File: config.mk
export PLATFORM = asap7
export DESIGN_NAME = sspm_connector_v2_flat
export DESIGN_NICKNAME = d
export VERILOG_FILES = /design/src/rtl/sspm_connector_v2_if.sv /design/src/rtl/sspm_connector_v2.sv /design/src/flat_wrapper.sv
export SDC_FILE = /design/constraint.sdc
export NUM_CORES = 1
export LEC_CHECK = 0
export BUFFER_PORTS_ARGS = -buffer_cell BUFx2_ASAP7_75t_R
export CORE_ASPECT_RATIO = 1.4
export CORE_MARGIN = 0.75
export CORE_UTILIZATION = 44
export CORNER = BC
export CTS_CLUSTER_SIZE = 25
export DETAILED_ROUTE_END_ITERATION = 8
export GPL_ROUTABILITY_DRIVEN = 0
export MAX_ROUTING_LAYER = M5
export PLACE_DENSITY = 0.83
export SYNTH_ARGS = -nofsm -noshare
export SYNTH_HDL_FRONTEND = slang
export SYNTH_SLANG_ARGS = --single-unit
File: constraint.sdc
# times in ps, capacitances in fF
create_clock -name clk -period 165 [get_ports clk]
set_clock_uncertainty 10 [all_clocks]
set_input_delay 24.75 -clock clk [delete_from_list [all_inputs] [get_ports clk]]
set_output_delay 24.75 -clock clk [all_outputs]
set_load 0.5 [all_outputs]
File: src/rtl/sspm_connector_v2_if.sv
// Core-side OCP signals and arbiter-side connector signals of one SSPM connector.
// The connector itself uses the slave modport; whatever drives it uses master.
interface sspm_connector_v2_if #(
    parameter int DATA_WIDTH = 32,
    parameter int ADDR_WIDTH = 16
);
    logic                      io_superMode;
    logic [2:0]                io_ocp_M_Cmd;
    logic [31:0]               io_ocp_M_Addr;
    logic [DATA_WIDTH-1:0]     io_ocp_M_Data;
    logic [DATA_WIDTH/8-1:0]   io_ocp_M_ByteEn;
    logic [1:0]                io_ocp_S_Resp;
    logic [DATA_WIDTH-1:0]     io_ocp_S_Data;
    logic                      io_connectorSignals_req;
    logic                      io_connectorSignals_select;
    logic [DATA_WIDTH-1:0]     io_connectorSignals_data_in;
    logic [DATA_WIDTH-1:0]     io_connectorSignals_data_out;
    logic [ADDR_WIDTH-1:0]     io_connectorSignals_addr;
    logic [DATA_WIDTH/8-1:0]   io_connectorSignals_byteEn;
    logic                      io_connectorSignals_we;
    logic                      io_connectorSignals_re;

    modport slave (
        input  io_superMode, io_ocp_M_Cmd, io_ocp_M_Addr, io_ocp_M_Data, io_ocp_M_ByteEn,
        input  io_connectorSignals_select, io_connectorSignals_data_in,
        output io_ocp_S_Resp, io_ocp_S_Data,
        output io_connectorSignals_req, io_connectorSignals_data_out, io_connectorSignals_addr,
        output io_connectorSignals_byteEn, io_connectorSignals_we, io_connectorSignals_re
    );

    modport master (
        output io_superMode, io_ocp_M_Cmd, io_ocp_M_Addr, io_ocp_M_Data, io_ocp_M_ByteEn,
        output io_connectorSignals_select, io_connectorSignals_data_in,
        input  io_ocp_S_Resp, io_ocp_S_Data,
        input  io_connectorSignals_req, io_connectorSignals_data_out, io_connectorSignals_addr,
        input  io_connectorSignals_byteEn, io_connectorSignals_we, io_connectorSignals_re
    );
endinterface

File: src/rtl/sspm_connector_v2.sv
// OCP-to-SSPM connector: latches one core request, holds it until the arbiter grants,
// waits out the read latency and answers DVA, or ERR for illegal/protected commands.
module sspm_connector_v2 #(
    parameter int          DATA_WIDTH   = 32,
    parameter int          ADDR_WIDTH   = 16,
    parameter int          READ_LATENCY = 1,
    parameter int unsigned PROT_LIMIT   = 256
) (
    input  logic                 clk,
    input  logic                 reset,
    sspm_connector_v2_if.slave   bus
);
    localparam logic [2:0] CMD_IDLE  = 3'd0;
    localparam logic [2:0] CMD_WR    = 3'd1;
    localparam logic [2:0] CMD_RD    = 3'd2;
    localparam logic [1:0] RESP_NULL = 2'd0;
    localparam logic [1:0] RESP_DVA  = 2'd1;
    localparam logic [1:0] RESP_ERR  = 2'd3;

    typedef enum logic [1:0] {
        ST_IDLE,
        ST_WAIT_GRANT,
        ST_READ_WAIT,
        ST_RESP
    } state_t;

    state_t                  state;
    logic [1:0]              lat_cnt;
    logic                    pending_req;
    logic                    pending_we;
    logic                    pending_re;
    logic [ADDR_WIDTH-1:0]   lat_addr;
    logic [DATA_WIDTH-1:0]   lat_data;
    logic [DATA_WIDTH/8-1:0] lat_be;
    logic [1:0]              resp_code;
    logic [DATA_WIDTH-1:0]   resp_data;

    logic [ADDR_WIDTH-1:0]   addr_trunc;
    logic                    is_wr;
    logic                    prot_hit;

    assign addr_trunc = bus.io_ocp_M_Addr[ADDR_WIDTH-1:0];
    assign is_wr      = (bus.io_ocp_M_Cmd == CMD_WR);
    // Protection is judged on the address the arbiter would actually see.
    assign prot_hit   = is_wr && !bus.io_superMode && (32'(addr_trunc) < PROT_LIMIT);

    generate
        if (ADDR_WIDTH < 32) begin : g_addr_hi
            logic unused_addr_hi;
            assign unused_addr_hi = ^bus.io_ocp_M_Addr[31:ADDR_WIDTH];
        end
    endgenerate

    always_ff @(posedge clk or negedge reset) begin
        if (!reset) begin
            state       <= ST_IDLE;
            lat_cnt     <= '0;
            pending_req <= 1'b0;
            pending_we  <= 1'b0;
            pending_re  <= 1'b0;
            lat_addr    <= '0;
            lat_data    <= '0;
            lat_be      <= '0;
            resp_code   <= RESP_NULL;
            resp_data   <= '0;
        end else begin
            // Response fields are single-cycle pulses unless set below.
            resp_code <= RESP_NULL;
            resp_data <= '0;
            case (state)
                ST_IDLE: begin
                    if (bus.io_ocp_M_Cmd == CMD_WR || bus.io_ocp_M_Cmd == CMD_RD) begin
                        lat_addr <= addr_trunc;
                        lat_data <= bus.io_ocp_M_Data;
                        lat_be   <= is_wr ? bus.io_ocp_M_ByteEn : '0;
                        if (prot_hit) begin
                            resp_code <= RESP_ERR;
                            state     <= ST_RESP;
                        end else begin
                            pending_req <= 1'b1;
                            pending_we  <= is_wr;
                            pending_re  <= !is_wr;
                            state       <= ST_WAIT_GRANT;
                        end
                    end else if (bus.io_ocp_M_Cmd != CMD_IDLE) begin
                        resp_code <= RESP_ERR;
                        state     <= ST_RESP;
                    end
                end
                ST_WAIT_GRANT: begin
                    if (bus.io_connectorSignals_select) begin
                        pending_req <= 1'b0;
                        pending_we  <= 1'b0;
                        pending_re  <= 1'b0;
                        if (pending_we) begin
                            resp_code <= RESP_DVA;
                            state     <= ST_RESP;
                        end else begin
                            lat_cnt <= 2'(READ_LATENCY - 1);
                            state   <= ST_READ_WAIT;
                        end
                    end
                end
                ST_READ_WAIT: begin
                    if (lat_cnt == 2'd0) begin
                        resp_code <= RESP_DVA;
                        resp_data <= bus.io_connectorSignals_data_in;
                        state     <= ST_RESP;
                    end else begin
                        lat_cnt <= lat_cnt - 2'd1;
                    end
                end
                ST_RESP: begin
                    state <= ST_IDLE;
                end
                default: begin
                    state <= ST_IDLE;
                end
            endcase
        end
    end

    assign bus.io_ocp_S_Resp                = resp_code;
    assign bus.io_ocp_S_Data                = resp_data;
    assign bus.io_connectorSignals_req      = pending_req;
    assign bus.io_connectorSignals_we       = pending_we;
    assign bus.io_connectorSignals_re       = pending_re;
    assign bus.io_connectorSignals_addr     = lat_addr;
    assign bus.io_connectorSignals_data_out = lat_data;
    assign bus.io_connectorSignals_byteEn   = lat_be;
endmodule

File: src/flat_wrapper.sv
// flat-port wrapper written by rule: the top's interface ports become plain ports
module sspm_connector_v2_flat 
#(
    parameter int          DATA_WIDTH   = 32,
    parameter int          ADDR_WIDTH   = 16,
    parameter int          READ_LATENCY = 1,
    parameter int unsigned PROT_LIMIT   = 256
)
  (clk, reset, bus_io_superMode, bus_io_ocp_M_Cmd, bus_io_ocp_M_Addr, bus_io_ocp_M_Data, bus_io_ocp_M_ByteEn, bus_io_connectorSignals_select, bus_io_connectorSignals_data_in, bus_io_ocp_S_Resp, bus_io_ocp_S_Data, bus_io_connectorSignals_req, bus_io_connectorSignals_data_out, bus_io_connectorSignals_addr, bus_io_connectorSignals_byteEn, bus_io_connectorSignals_we, bus_io_connectorSignals_re);
  sspm_connector_v2_if #(.DATA_WIDTH(DATA_WIDTH), .ADDR_WIDTH(ADDR_WIDTH)) bus_i ();
  input  logic clk;
  input  logic reset;
  input wire logic [$bits(bus_i.io_superMode)-1:0] bus_io_superMode;
  input wire logic [$bits(bus_i.io_ocp_M_Cmd)-1:0] bus_io_ocp_M_Cmd;
  input wire logic [$bits(bus_i.io_ocp_M_Addr)-1:0] bus_io_ocp_M_Addr;
  input wire logic [$bits(bus_i.io_ocp_M_Data)-1:0] bus_io_ocp_M_Data;
  input wire logic [$bits(bus_i.io_ocp_M_ByteEn)-1:0] bus_io_ocp_M_ByteEn;
  input wire logic [$bits(bus_i.io_connectorSignals_select)-1:0] bus_io_connectorSignals_select;
  input wire logic [$bits(bus_i.io_connectorSignals_data_in)-1:0] bus_io_connectorSignals_data_in;
  output wire logic [$bits(bus_i.io_ocp_S_Resp)-1:0] bus_io_ocp_S_Resp;
  output wire logic [$bits(bus_i.io_ocp_S_Data)-1:0] bus_io_ocp_S_Data;
  output wire logic [$bits(bus_i.io_connectorSignals_req)-1:0] bus_io_connectorSignals_req;
  output wire logic [$bits(bus_i.io_connectorSignals_data_out)-1:0] bus_io_connectorSignals_data_out;
  output wire logic [$bits(bus_i.io_connectorSignals_addr)-1:0] bus_io_connectorSignals_addr;
  output wire logic [$bits(bus_i.io_connectorSignals_byteEn)-1:0] bus_io_connectorSignals_byteEn;
  output wire logic [$bits(bus_i.io_connectorSignals_we)-1:0] bus_io_connectorSignals_we;
  output wire logic [$bits(bus_i.io_connectorSignals_re)-1:0] bus_io_connectorSignals_re;
  assign bus_i.io_superMode = bus_io_superMode;
  assign bus_i.io_ocp_M_Cmd = bus_io_ocp_M_Cmd;
  assign bus_i.io_ocp_M_Addr = bus_io_ocp_M_Addr;
  assign bus_i.io_ocp_M_Data = bus_io_ocp_M_Data;
  assign bus_i.io_ocp_M_ByteEn = bus_io_ocp_M_ByteEn;
  assign bus_i.io_connectorSignals_select = bus_io_connectorSignals_select;
  assign bus_i.io_connectorSignals_data_in = bus_io_connectorSignals_data_in;
  assign bus_io_ocp_S_Resp = bus_i.io_ocp_S_Resp;
  assign bus_io_ocp_S_Data = bus_i.io_ocp_S_Data;
  assign bus_io_connectorSignals_req = bus_i.io_connectorSignals_req;
  assign bus_io_connectorSignals_data_out = bus_i.io_connectorSignals_data_out;
  assign bus_io_connectorSignals_addr = bus_i.io_connectorSignals_addr;
  assign bus_io_connectorSignals_byteEn = bus_i.io_connectorSignals_byteEn;
  assign bus_io_connectorSignals_we = bus_i.io_connectorSignals_we;
  assign bus_io_connectorSignals_re = bus_i.io_connectorSignals_re;
  sspm_connector_v2 #(.DATA_WIDTH(DATA_WIDTH), .ADDR_WIDTH(ADDR_WIDTH), .READ_LATENCY(READ_LATENCY), .PROT_LIMIT(PROT_LIMIT)) u_core (.clk(clk), .reset(reset), .bus(bus_i));
endmodule
File: asap7_excerpts/config.mk
# Excerpt of asap7/config.mk
# A value set with ?= is a default, which the design's own settings replace.
export DONT_USE_CELLS          = *x1p*_ASAP7* *xp*_ASAP7*
export DONT_USE_CELLS          += SDF* ICG*
export IO_PLACER_H             ?= M4
export IO_PLACER_V             ?= M5
export MIN_ROUTING_LAYER       ?= M2
export MIN_CLK_ROUTING_LAYER   ?= M4
export MAX_ROUTING_LAYER       ?= M7
File: asap7_excerpts/tech.lef
# Excerpt of asap7/lef/asap7_tech_1x_201209.lef
LAYER M2
  TYPE ROUTING ;
  DIRECTION HORIZONTAL ;
  WIDTH 0.018 ;
  PITCH 0.045 0.036 ;
END M2
LAYER M3
  TYPE ROUTING ;
  DIRECTION VERTICAL ;
  PITCH 0.036 ;
  WIDTH 0.018 ;
END M3
LAYER M4
  TYPE ROUTING ;
  DIRECTION HORIZONTAL ;
  PITCH 0.048 ;
  WIDTH 0.024 ;
END M4
LAYER M5
  TYPE ROUTING ;
  DIRECTION VERTICAL ;
  PITCH 0.048 ;
  WIDTH 0.024 ;
END M5
LAYER M6
  TYPE ROUTING ;
  DIRECTION HORIZONTAL ;
  PITCH 0.064 ;
  WIDTH 0.032 ;
END M6
LAYER M7
  TYPE ROUTING ;
  DIRECTION VERTICAL ;
  PITCH 0.064 ;
  WIDTH 0.032 ;
  TYPE ROUTING ;
  DIRECTION VERTICAL ;
END M7
# Excerpt of asap7/lef/asap7sc7p5t_28_R_1x_220121a.lef
SITE asap7sc7p5t
  CLASS CORE ;
  SIZE 0.054 BY 0.270 ;
END asap7sc7p5t
File: asap7_excerpts/setRC.tcl
# Excerpt of asap7/setRC.tcl
# Resistance in kohm and capacitance in fF, per um of wire. Final timing uses extracted values instead.
set_layer_rc -layer M2 -resistance 4.62311E-02 -capacitance 1.84542E-01
set_layer_rc -layer M3 -resistance 3.63251E-02 -capacitance 1.53955E-01
set_layer_rc -layer M4 -resistance 2.03083E-02 -capacitance 1.89434E-01
set_layer_rc -layer M5 -resistance 1.93005E-02 -capacitance 1.71593E-01
set_layer_rc -layer M6 -resistance 1.18619E-02 -capacitance 1.76146E-01
set_layer_rc -layer M7 -resistance 1.25311E-02 -capacitance 1.47030E-01
set_wire_rc -signal -resistance 3.23151E-02 -capacitance 1.73323E-01
set_wire_rc -clock -resistance 5.13971E-02 -capacitance 1.44549E-01
File: asap7_excerpts/cells.lib
/* An excerpt, not the whole library; the values are those that the flow read. It holds, for a
   selection of cell families, the type with the most instances after synthesis. It also covers part
   of the worst setup path after synthesis. Delay tables are given for some arcs of that path. The
   other tables are samples, cut to their first index points. All files have the units and
   conditions of the first. Everything else is left out. */
/* asap7/lib/NLDM/asap7sc7p5t_INVBUF_RVT_FF_nldm_220122.lib.gz */
library (asap7sc7p5t_INVBUF_RVT_FF_nldm_211120) {
  delay_model : table_lookup;
  capacitive_load_unit (1,ff);
  leakage_power_unit : "1pW";
  time_unit : "1ps";
  voltage_unit : "1V";
  input_threshold_pct_fall : 50;
  input_threshold_pct_rise : 50;
  nom_temperature : 0;
  nom_voltage : 0.77;
  output_threshold_pct_fall : 50;
  output_threshold_pct_rise : 50;
  slew_lower_threshold_pct_fall : 10;
  slew_lower_threshold_pct_rise : 10;
  slew_upper_threshold_pct_fall : 90;
  slew_upper_threshold_pct_rise : 90;
  operating_conditions (PVT_0P77V_0C) {
    process : 1;
    temperature : 0;
    voltage : 0.77;
  }
  lu_table_template (delay_template_7x7_x1) {
    variable_1 : input_net_transition;
    variable_2 : total_output_net_capacitance;
  }
  cell (BUFx3_ASAP7_75t_R) {
    area : 0.08748;
    pin (Y) {
      direction : output;
      function : "A";
      max_capacitance : 92.16;
      timing () {
        related_pin : "A";
        timing_sense : positive_unate;
        timing_type : combinational;
        cell_rise (delay_template_7x7_x1) {
          index_1 ("5, 10, 20, 40, 80, 160, 320");
          index_2 ("1.44, 2.88, 5.76, 11.52, 23.04, 46.08, 92.16");
          values ( \
            "11.5991, 13.2707, 16.1685, 21.4832, 31.7658, 52.1587, 92.8633", \
            "13.1278, 14.7776, 17.6644, 22.9715, 33.2555, 53.6453, 94.3518", \
            "15.8255, 17.495, 20.3944, 25.6585, 35.9459, 56.3511, 97.0527", \
            "19.397, 21.1285, 24.0605, 29.4169, 39.6587, 60.0748, 100.767", \
            "24.01, 25.8579, 28.8689, 34.2457, 44.549, 64.9698, 105.804", \
            "29.7434, 31.8028, 35.0564, 40.4207, 50.6544, 71.1613, 111.883", \
            "36.184, 38.5544, 42.1955, 48.0169, 58.3653, 78.6883, 119.356" \
          );
        }
      }
    }
    pin (A) {
      direction : input;
      capacitance : 0.693513;
    }
  }
  cell (INVx1_ASAP7_75t_R) {
    area : 0.04374;
    leakage_power () {
      value : 32.6162;
    }
    pin (Y) {
      direction : output;
      function : "!A";
      max_capacitance : 46.08;
    }
    pin (A) {
      direction : input;
      capacitance : 0.683716;
    }
  }
}
/* asap7/lib/NLDM/asap7sc7p5t_OA_RVT_FF_nldm_211120.lib.gz */
library (asap7sc7p5t_OA_RVT_FF_nldm_211120) {
  power_lut_template (power_template_7x7_x1) {
    variable_1 : input_transition_time;
    variable_2 : total_output_net_capacitance;
  }
  cell (OA21x2_ASAP7_75t_R) {
    area : 0.10206;
    leakage_power () {
      value : 118.393;
    }
    pin (Y) {
      direction : output;
      function : "(A1 * B) + (A2 * B)";
      max_capacitance : 92.16;
      internal_power () {
        related_pin : "B";
        when : "(!A1 * A2)";
        rise_power (power_template_7x7_x1) {
          index_1 ("5, 10");
          index_2 ("1.44, 2.88");
          values ( \
            "0.2211, 0.231332", \
            "0.215092, 0.224645" \
          );
        }
      }
    }
    pin (A1) {
      direction : input;
      capacitance : 0.618357;
    }
    pin (A2) {
      direction : input;
      capacitance : 0.64849;
    }
    pin (B) {
      direction : input;
      capacitance : 0.636321;
    }
  }
}
/* asap7/lib/NLDM/asap7sc7p5t_SIMPLE_RVT_FF_nldm_211120.lib.gz */
library (asap7sc7p5t_SIMPLE_RVT_FF_nldm_250407) {
  lu_table_template (delay_template_7x7) {
    variable_1 : input_net_transition;
    variable_2 : total_output_net_capacitance;
  }
  cell (NAND2x1_ASAP7_75t_R) {
    area : 0.08748;
    cell_leakage_power : 73.0228;
    leakage_power () {
      value : 73.0228;
    }
    pin (Y) {
      direction : output;
      function : "(!A) + (!B)";
      max_capacitance : 46.08;
    }
    pin (A) {
      direction : input;
      capacitance : 1.07898;
    }
    pin (B) {
      direction : input;
      capacitance : 1.08055;
    }
  }
  cell (OR4x1_ASAP7_75t_R) {
    area : 0.10206;
    pin (Y) {
      direction : output;
      function : "(A) + (B) + (C) + (D)";
      max_capacitance : 46.08;
      timing () {
        related_pin : "C";
        timing_sense : positive_unate;
        timing_type : combinational;
        cell_fall (delay_template_7x7) {
          index_1 ("5, 10, 20, 40, 80, 160, 320");
          index_2 ("0.72, 1.44, 2.88, 5.76, 11.52, 23.04, 46.08");
          values ( \
            "25.011, 27.8934, 32.5978, 40.5182, 54.6336, 81.568, 134.871", \
            "25.9044, 28.7735, 33.4832, 41.4054, 55.5268, 82.4623, 135.765", \
            "27.6714, 30.5369, 35.2469, 43.1719, 57.2928, 84.2386, 137.544", \
            "30.6466, 33.6204, 38.3894, 46.3987, 60.5524, 87.5018, 140.802", \
            "35.292, 38.3431, 43.2666, 51.441, 65.8672, 92.9728, 146.29", \
            "43.4682, 46.7068, 51.8352, 60.2463, 74.8031, 102.075, 155.58", \
            "58.0273, 61.5575, 67.1063, 75.9418, 90.8791, 118.162, 171.656" \
          );
        }
      }
    }
    pin (A) {
      direction : input;
      capacitance : 0.65693;
    }
    pin (B) {
      direction : input;
      capacitance : 0.613645;
    }
    pin (C) {
      direction : input;
      capacitance : 0.612334;
    }
    pin (D) {
      direction : input;
      capacitance : 0.630443;
    }
  }
}
/* asap7/lib/NLDM/asap7sc7p5t_SEQ_RVT_FF_nldm_220123.lib */
library (asap7sc7p5t_SEQ_RVT_FF_nldm_220123) {
  power_lut_template (passive_power_template_7x1) {
    variable_1 : input_transition_time;
  }
  cell (DFFASRHQNx1_ASAP7_75t_R) {
    area : 0.37908;
    leakage_power () {
      value : 190.671;
    }
    pin (QN) {
      direction : output;
      function : "IQN";
      max_capacitance : 46.08;
    }
    pin (CLK) {
      direction : input;
      capacitance : 0.503152;
      internal_power () {
        when : "(!D * !RESETN * !SETN * !QN)";
        rise_power (passive_power_template_7x1) {
          index_1 ("5, 10");
          values ( \
            "0.3345, 0.32966" \
          );
        }
      }
    }
    pin (D) {
      direction : input;
      capacitance : 0.623429;
    }
    pin (RESETN) {
      direction : input;
      capacitance : 0.802909;
    }
    pin (SETN) {
      direction : input;
      capacitance : 1.16446;
    }
    ff (IQN,IQNN) {
      clear : "!SETN";
      clocked_on : "CLK";
      next_state : "!D";
      preset : "!RESETN";
    }
  }
}
* Word level (Yosys, flattened, before mapping)
Cells that the tools add are included.
** Storage, ports and cells
- Output and inout port bits :: 89
- Word-level logic and storage cells :: 69
- Register bits after elaboration :: 93
- Input port bits :: 107
** Cells by class
- Multiplexer cells :: 31
- $lt $le $gt $ge :: 1
- Eq/ne operators :: 12
- Reductions and logical operators :: 14
- Add/subtract/negate cells :: 1
** Operators by type and width (count)
- 32-bit 2-to-1 mux :: 2
- 2-bit 2-to-1 mux :: 12
- 16-bit by 9-bit < comparator with 1-bit output, second input constant :: 1
- 1-bit 2-to-1 mux :: 10
- 2-bit != test, second input constant :: 4
- 2-bit one-hot mux with 4 select lines :: 1
- 4-bit AND reduction :: 2
- 1-bit one-hot mux with 2 select lines :: 3
- 2-bit one-hot mux with 3 select lines :: 1
- 2-bit equality test, second input constant :: 2
- 2-bit logical NOT :: 2
- 4-bit 2-to-1 mux :: 1
- 2-bit by 1-bit != test with 1-bit output, second input constant :: 2
- 2-bit one-hot mux with 2 select lines :: 1
- 2-bit nonzero test :: 2
- 3-bit by 1-bit equality test with 1-bit output, second input constant :: 1
- 3-bit by 2-bit equality test with 1-bit output, second input constant :: 1
- 3-bit by 1-bit != test with 1-bit output, second input constant :: 1
- 3-bit AND reduction :: 1
- 3-bit nonzero test :: 1
- 2-bit by 1-bit equality test with 1-bit output, second input constant :: 1
- 1-bit logical AND :: 2
- 1-bit logical NOT :: 2
- 2-bit AND reduction :: 1
- other kinds (2) :: 2

* Longest topological paths before layout
- Depth in word-level cells :: 6
- Depth in mapped cells :: 7
- Depth with buffers taken out :: 4

* Least setup slack after synthesis
No wires, ideal clock.
- Path type :: register -> register
- From :: register u_core.state[0]
- To :: register u_core.lat_data[0] (netlist: u_core.bus.io_connectorSignals_data_out[0])
- Period minus slack after synthesis :: 182.1 ps
- Arrival time :: 157.5 ps
- Data required time :: 140.3 ps
- Path buffers :: 3
- Setup time :: 14.7 ps
- Setup slack :: -17.1 ps
- Cell stages (with the launch flop) :: 8
- Cell sequence :: DFFASRHQNx1 BUFx3 INVx2 OR4x1 BUFx6f BUFx12f NAND2x1 OA21x2
** Between the ends
- Cells in the longest elaborated chain, start to end :: 2
** RTL lines
- from (decl) :: RTL line sspm_connector_v2.sv:27 : state_t state;
- from (signal assigned) :: RTL line sspm_connector_v2.sv:56 : state <= ST_IDLE;
- from (signal assigned) :: RTL line sspm_connector_v2.sv:78 : state <= ST_RESP;
- from (signal assigned) :: RTL line sspm_connector_v2.sv:83 : state <= ST_WAIT_GRANT;
- 2-bit logical NOT :: RTL line sspm_connector_v2.sv:70 : case (state)
- 2-bit AND reduction (no line)
- to (signal assigned) :: RTL line sspm_connector_v2.sv:74 : lat_data <= bus.io_ocp_M_Data;
- to (decl) :: RTL line sspm_connector_v2.sv:33 : logic [DATA_WIDTH-1:0] lat_data;
Every way passes these cells.
A chain may end at the register's enable or synchronous reset.

* Worst setup path in the final report
- From :: register u_core.state[1]
- To :: register u_core.resp_data[29] (netlist: u_core.bus.io_ocp_S_Data[29])
** Between the ends
- Cells in the longest elaborated chain, start to end :: 2
** RTL lines
- 2-bit equality test :: RTL line sspm_connector_v2.sv:70
- 32-bit 2-to-1 mux :: RTL line sspm_connector_v2.sv:70
- to (signal assigned) :: RTL line sspm_connector_v2.sv:107 : resp_data <= bus.io_connectorSignals_data_in;
- to (decl) :: RTL line sspm_connector_v2.sv:36 : logic [DATA_WIDTH-1:0] resp_data;
Every way passes these cells.

* Use of the excerpt's cells after synthesis
** Cells by type
- DFFASRHQNx1 :: count 93, area of all instances 35.254 sq um
- INVx1 :: count 92, area of all instances 4.024 sq um
- NAND2x1 :: count 50, area of all instances 4.374 sq um
- OA21x2 :: count 49, area of all instances 5.001 sq um
- BUFx3 :: count 6, area of all instances 0.525 sq um
- OR4x1 :: count 2, area of all instances 0.204 sq um
- types not in the excerpt (21) :: count 78, area of all instances 8.267 sq um
- total :: count 370, area of all instances 57.649 sq um

* Slew, load and delay along the worst setup path after synthesis
No wires, ideal clock.
** Start of the path
- Path type :: register -> register
- Launch clock arrival :: 0.0 ps
** Arc by arc
- DFFASRHQNx1 :: timing arc CLK->QN, transitions rise->rise, input slew 0.0 ps, fanout 1, load capacitance 0.69 fF, cell delay 35.3 ps, arrival at the output 35.3 ps
- BUFx3 :: timing arc A->Y, transitions rise->rise, input slew 13.3 ps, fanout 9, load capacitance 7.42 fF, cell delay 20.1 ps, arrival at the output 55.4 ps
- INVx2 :: timing arc A->Y, transitions rise->fall, input slew 18.0 ps, fanout 3, load capacitance 1.88 fF, cell delay 7.6 ps, arrival at the output 62.9 ps
- OR4x1 :: timing arc C->Y, transitions fall->fall, input slew 8.9 ps, fanout 3, load capacitance 2.48 fF, cell delay 32.0 ps, arrival at the output 94.9 ps
- BUFx6f :: timing arc A->Y, transitions fall->fall, input slew 18.8 ps, fanout 10, load capacitance 14.88 fF, cell delay 21.8 ps, arrival at the output 116.8 ps
- BUFx12f :: timing arc A->Y, transitions fall->fall, input slew 16.3 ps, fanout 10, load capacitance 10.81 fF, cell delay 17.3 ps, arrival at the output 134.0 ps
- NAND2x1 :: timing arc B->Y, transitions fall->rise, input slew 9.2 ps, fanout 1, load capacitance 0.64 fF, cell delay 7.3 ps, arrival at the output 141.3 ps
- OA21x2 :: timing arc B->Y, transitions rise->rise, input slew 12.5 ps, fanout 1, load capacitance 0.62 fF, cell delay 16.1 ps, arrival at the output 157.5 ps
** At the end point
- Arrival time :: 157.5 ps
- Data required time :: 140.3 ps
- Setup slack :: -17.1 ps

==> reports/results.ini <==
[status]
status=finished with violations
violations=negative setup slack

[power]
leakage_nw=52.8
total_power_mw=3.78
pwr_density_cell_nw_per_um2=38300
peakVddDrop_mv=13.8

[hold_path]
worst_hold_startpoint=bus_io_connectorSignals_data_in[7]
hp-class=primary input to flip-flop

[floorplanning]
placementRows=49
die_area_sq_um=168
io_pins=196
die_w_um=11.2
start_util=0.451
coreArea_sq_um=128
die_h_um=15.0

[worst_setup_path]
reg2reg_from=u_core.state[1]
path_class=flip-flop to flip-flop
crit_slowest_cell=DFFASRHQNx1
crit_arrival_ps=215
critPathCaptureType=flip-flop
cp_max_fo=6
crit_start=u_core.state[1]
critPathRequiredTime_ps=192
cp-start-kind=flip-flop
crit_path_cell_trace=INVx2, BUFx3, BUFx3, AND4x2, BUFx3, BUFx6f, AND2x4
slowest_delay_ps=50
path_common_cell=BUFx3

[detailed_routing]
viasPerCell=5.55
wl_per_cell_um=1.80
drt_iter0_markers=53
vias=5474
routed_wl_um=1780
ant_nets=0
drc=0
drtPass1Iterations=4

[synth]
synth_cell_types=27
ys_seq_elements=93
yosys.area_share.adder=0
yosys.area_share.xor_xnor=0.00303
synth_warnings=1
yosysSeqAreaShare=0.612
avgSynthCellArea_sq_um=0.156
synth_compound_area_frac=0.127
mappedNetlistArea_sq_um=57.6
syn_inst=370
synth_comb_area_leader=simple AND/OR/NAND/NOR gates
yosys.area_share.simple=0.149

[clocking]
clockRootBuffer=BUFx4
clock_latency_ps=49
cts_buffers=9
cts_buffer_depth=2
clk_pin_slew_ps=22
clkSinkCount=93
h-tree-depth=3
cts_tree=built

[placement]
io_buffers=179
dp.final_hpwl_um=968
dp.cells=741

[global_route]
overflow=0
grt_pass1_wl_um=2410
grt_usage=0.147
grt_max_degree=42
grt_pass1_vias=5270

[timing]
fin_ws_ps=-23.2
holdWs_ps=0.570
hold_violations=0
clock.fmax_mhz=5310
drv_slew=0
max_slew_margin=0.805
min_period_over_period=1.14
fin_crit_ps=188
rsz0062_at_grt=yes
fin_setup_tns_ps=-1539
worst_pin_slew_ps=62.4
setup_viol=89

[finish]
layout-drive-gt1-share=0.606
regArea_sq_um=35.3
stdcell_count=987
multi_input_area_sq_um=17.1
fillers=450
fin_nets=991
fin_util=0.770
syn2layout_area_growth_pct=70.9
diodes=0

[flow_run]
max-cap-violations=0

## cell families (layout without fill, tap and decap cells)
| logic type | Yosys count | in the layout |
|---|---|---|
| other | 1 | 93 |
| flip-flops | 93 | 93 |
| AO/OA/AOI/OAI | 68 | 68 |
| buffers and inverters | 110 | 537 |
| XOR/XNOR | 1 | 1 |
| AND/OR/NAND/NOR | 97 | 97 |
## report_power, final
part | total, mW | switching (mW) | internal (mW)
Combinational | 1.78 | 0.706 | 1.07
Sequential | 1.48 | 0.225 | 1.26
Clock | 0.521 | 0.299 | 0.222
## placed cells by master (no fill, tap or decap), drive strengths merged
cell / synthesis / final
AND3: 2 / 2
NAND2: 50 / 50
AO21: 4 / 4
AND4: 2 / 2
DFFASRHQN: 93 / 93
OAI21: 4 / 4
OR4: 2 / 2
BUF: 16 / 439
AOI21: 1 / 1
XNOR2: 1 / 1
INV: 94 / 98
NOR2: 1 / 1
NOR3: 1 / 1
OR3: 3 / 3
AO221: 2 / 2
OA21: 49 / 49
AND2: 34 / 34
AOI211: 1 / 1
AO22: 4 / 4
OA211: 1 / 1
OR2: 2 / 2
TIEHI: 1 / 93
OAI22: 2 / 2
## synth_stat cells
master / n / area share
DFFASRHQNx1: 93 / 0.61
INVx1: 92 / 0.070
NAND2x1: 50 / 0.076
OA21x2: 49 / 0.087
AND2x2: 34 / 0.052
BUFx3: 6 / 0.0091
BUFx2: 5 / 0.0063
AO21x1: 4 / 0.0061
AO22x1: 4 / 0.0091
BUFx12f: 4 / 0.018
OAI21x1: 4 / 0.0081
OR3x1: 3 / 0.0046
AND3x1: 2 / 0.0030
AND4x1: 2 / 0.0035
AO221x1: 2 / 0.0051
INVx2: 2 / 0.0020
OAI22x1: 2 / 0.0051
OR2x2: 2 / 0.0030
OR4x1: 2 / 0.0035
AOI211x1: 1 / 0.0030
AOI21x1: 1 / 0.0020
BUFx6f: 1 / 0.0025
NOR2x1: 1 / 0.0015
NOR3x1: 1 / 0.0028
OA211x2: 1 / 0.0020
TIEHIx1: 1 / 0.00076
XNOR2x1: 1 / 0.0030
## metal layers
layer / wire [um] / global-route usage / vias up
M7: 0 / - / -
M6: 0 / - / 0
M5: 153 / 0.0608 / 0
M3: 1020 / 0.274 / 465
M2: 455 / 0.185 / 2832
M4: 146 / 0.0225 / 148
M1: - / - / 2029
## worst max-delay path, delay by kind of cell (launching register included)
kind	cells	cell delay (ps)
buf+inv	5	65
flops	1	50
simple gates	2	49
## final timing paths
check                           slack [ps]  cells after the start                                        to
max in group asynchronous               88                      6    u_core.bus.io_connectorSignals_addr[8]
worst max-delay path                   -23                      7              u_core.bus.io_ocp_S_Data[29]
min in group asynchronous               13                      5  u_core.bus.io_connectorSignals_byteEn[1]
worst min register to register          30                      1        u_core.bus.io_connectorSignals_req
worst max register to register         -23                      7              u_core.bus.io_ocp_S_Data[29]
worst min-delay path                   0.6                      4               u_core.bus.io_ocp_S_Data[7]
## metrics by stage
stage	setup slack, ps	area [sq um]
floorplan	-15.9	61.7
global placement	-19.9	77.4
detailed placement	-22.4	77.4
CTS	-18.4	92.2
global route	-24.6	98.5
finish	-23.2	98.5
## repair_timing
action	CTS	global route
setup endpoints to repair	59	87
hold endpoints to repair	182	44
pin swaps	2	10
setup buffers	9	10
gates resized for setup	20	28
hold buffers	154	50
cloned	3	6
## final cells by class
cell class | count | area share
clock buffers | 12 | 0.0142
clock inverters | 4 | 0.00355
inverters | 94 | 0.0420
multi-input cells | 166 | 0.174
flip-flops and latches | 93 | 0.358
well taps | 98 | 0.0290
tie cells | 93 | 0.0413
repair buffers | 427 | 0.338
## state kept, by name, indices dropped and copies added, names as in the netlist, 2 cells and up
| name | flops |
|---|---|
| u_core.bus.io_connectorSignals_addr | 16 |
| u_core.bus.io_connectorSignals_byteEn | 4 |
| u_core.bus.io_connectorSignals_data_out | 32 |
| u_core.bus.io_ocp_S_Resp | 2 |
| u_core.lat_cnt | 2 |
| u_core.bus.io_ocp_S_Data | 32 |
| u_core.state | 2 |
(Power assumes the default switching activity.)
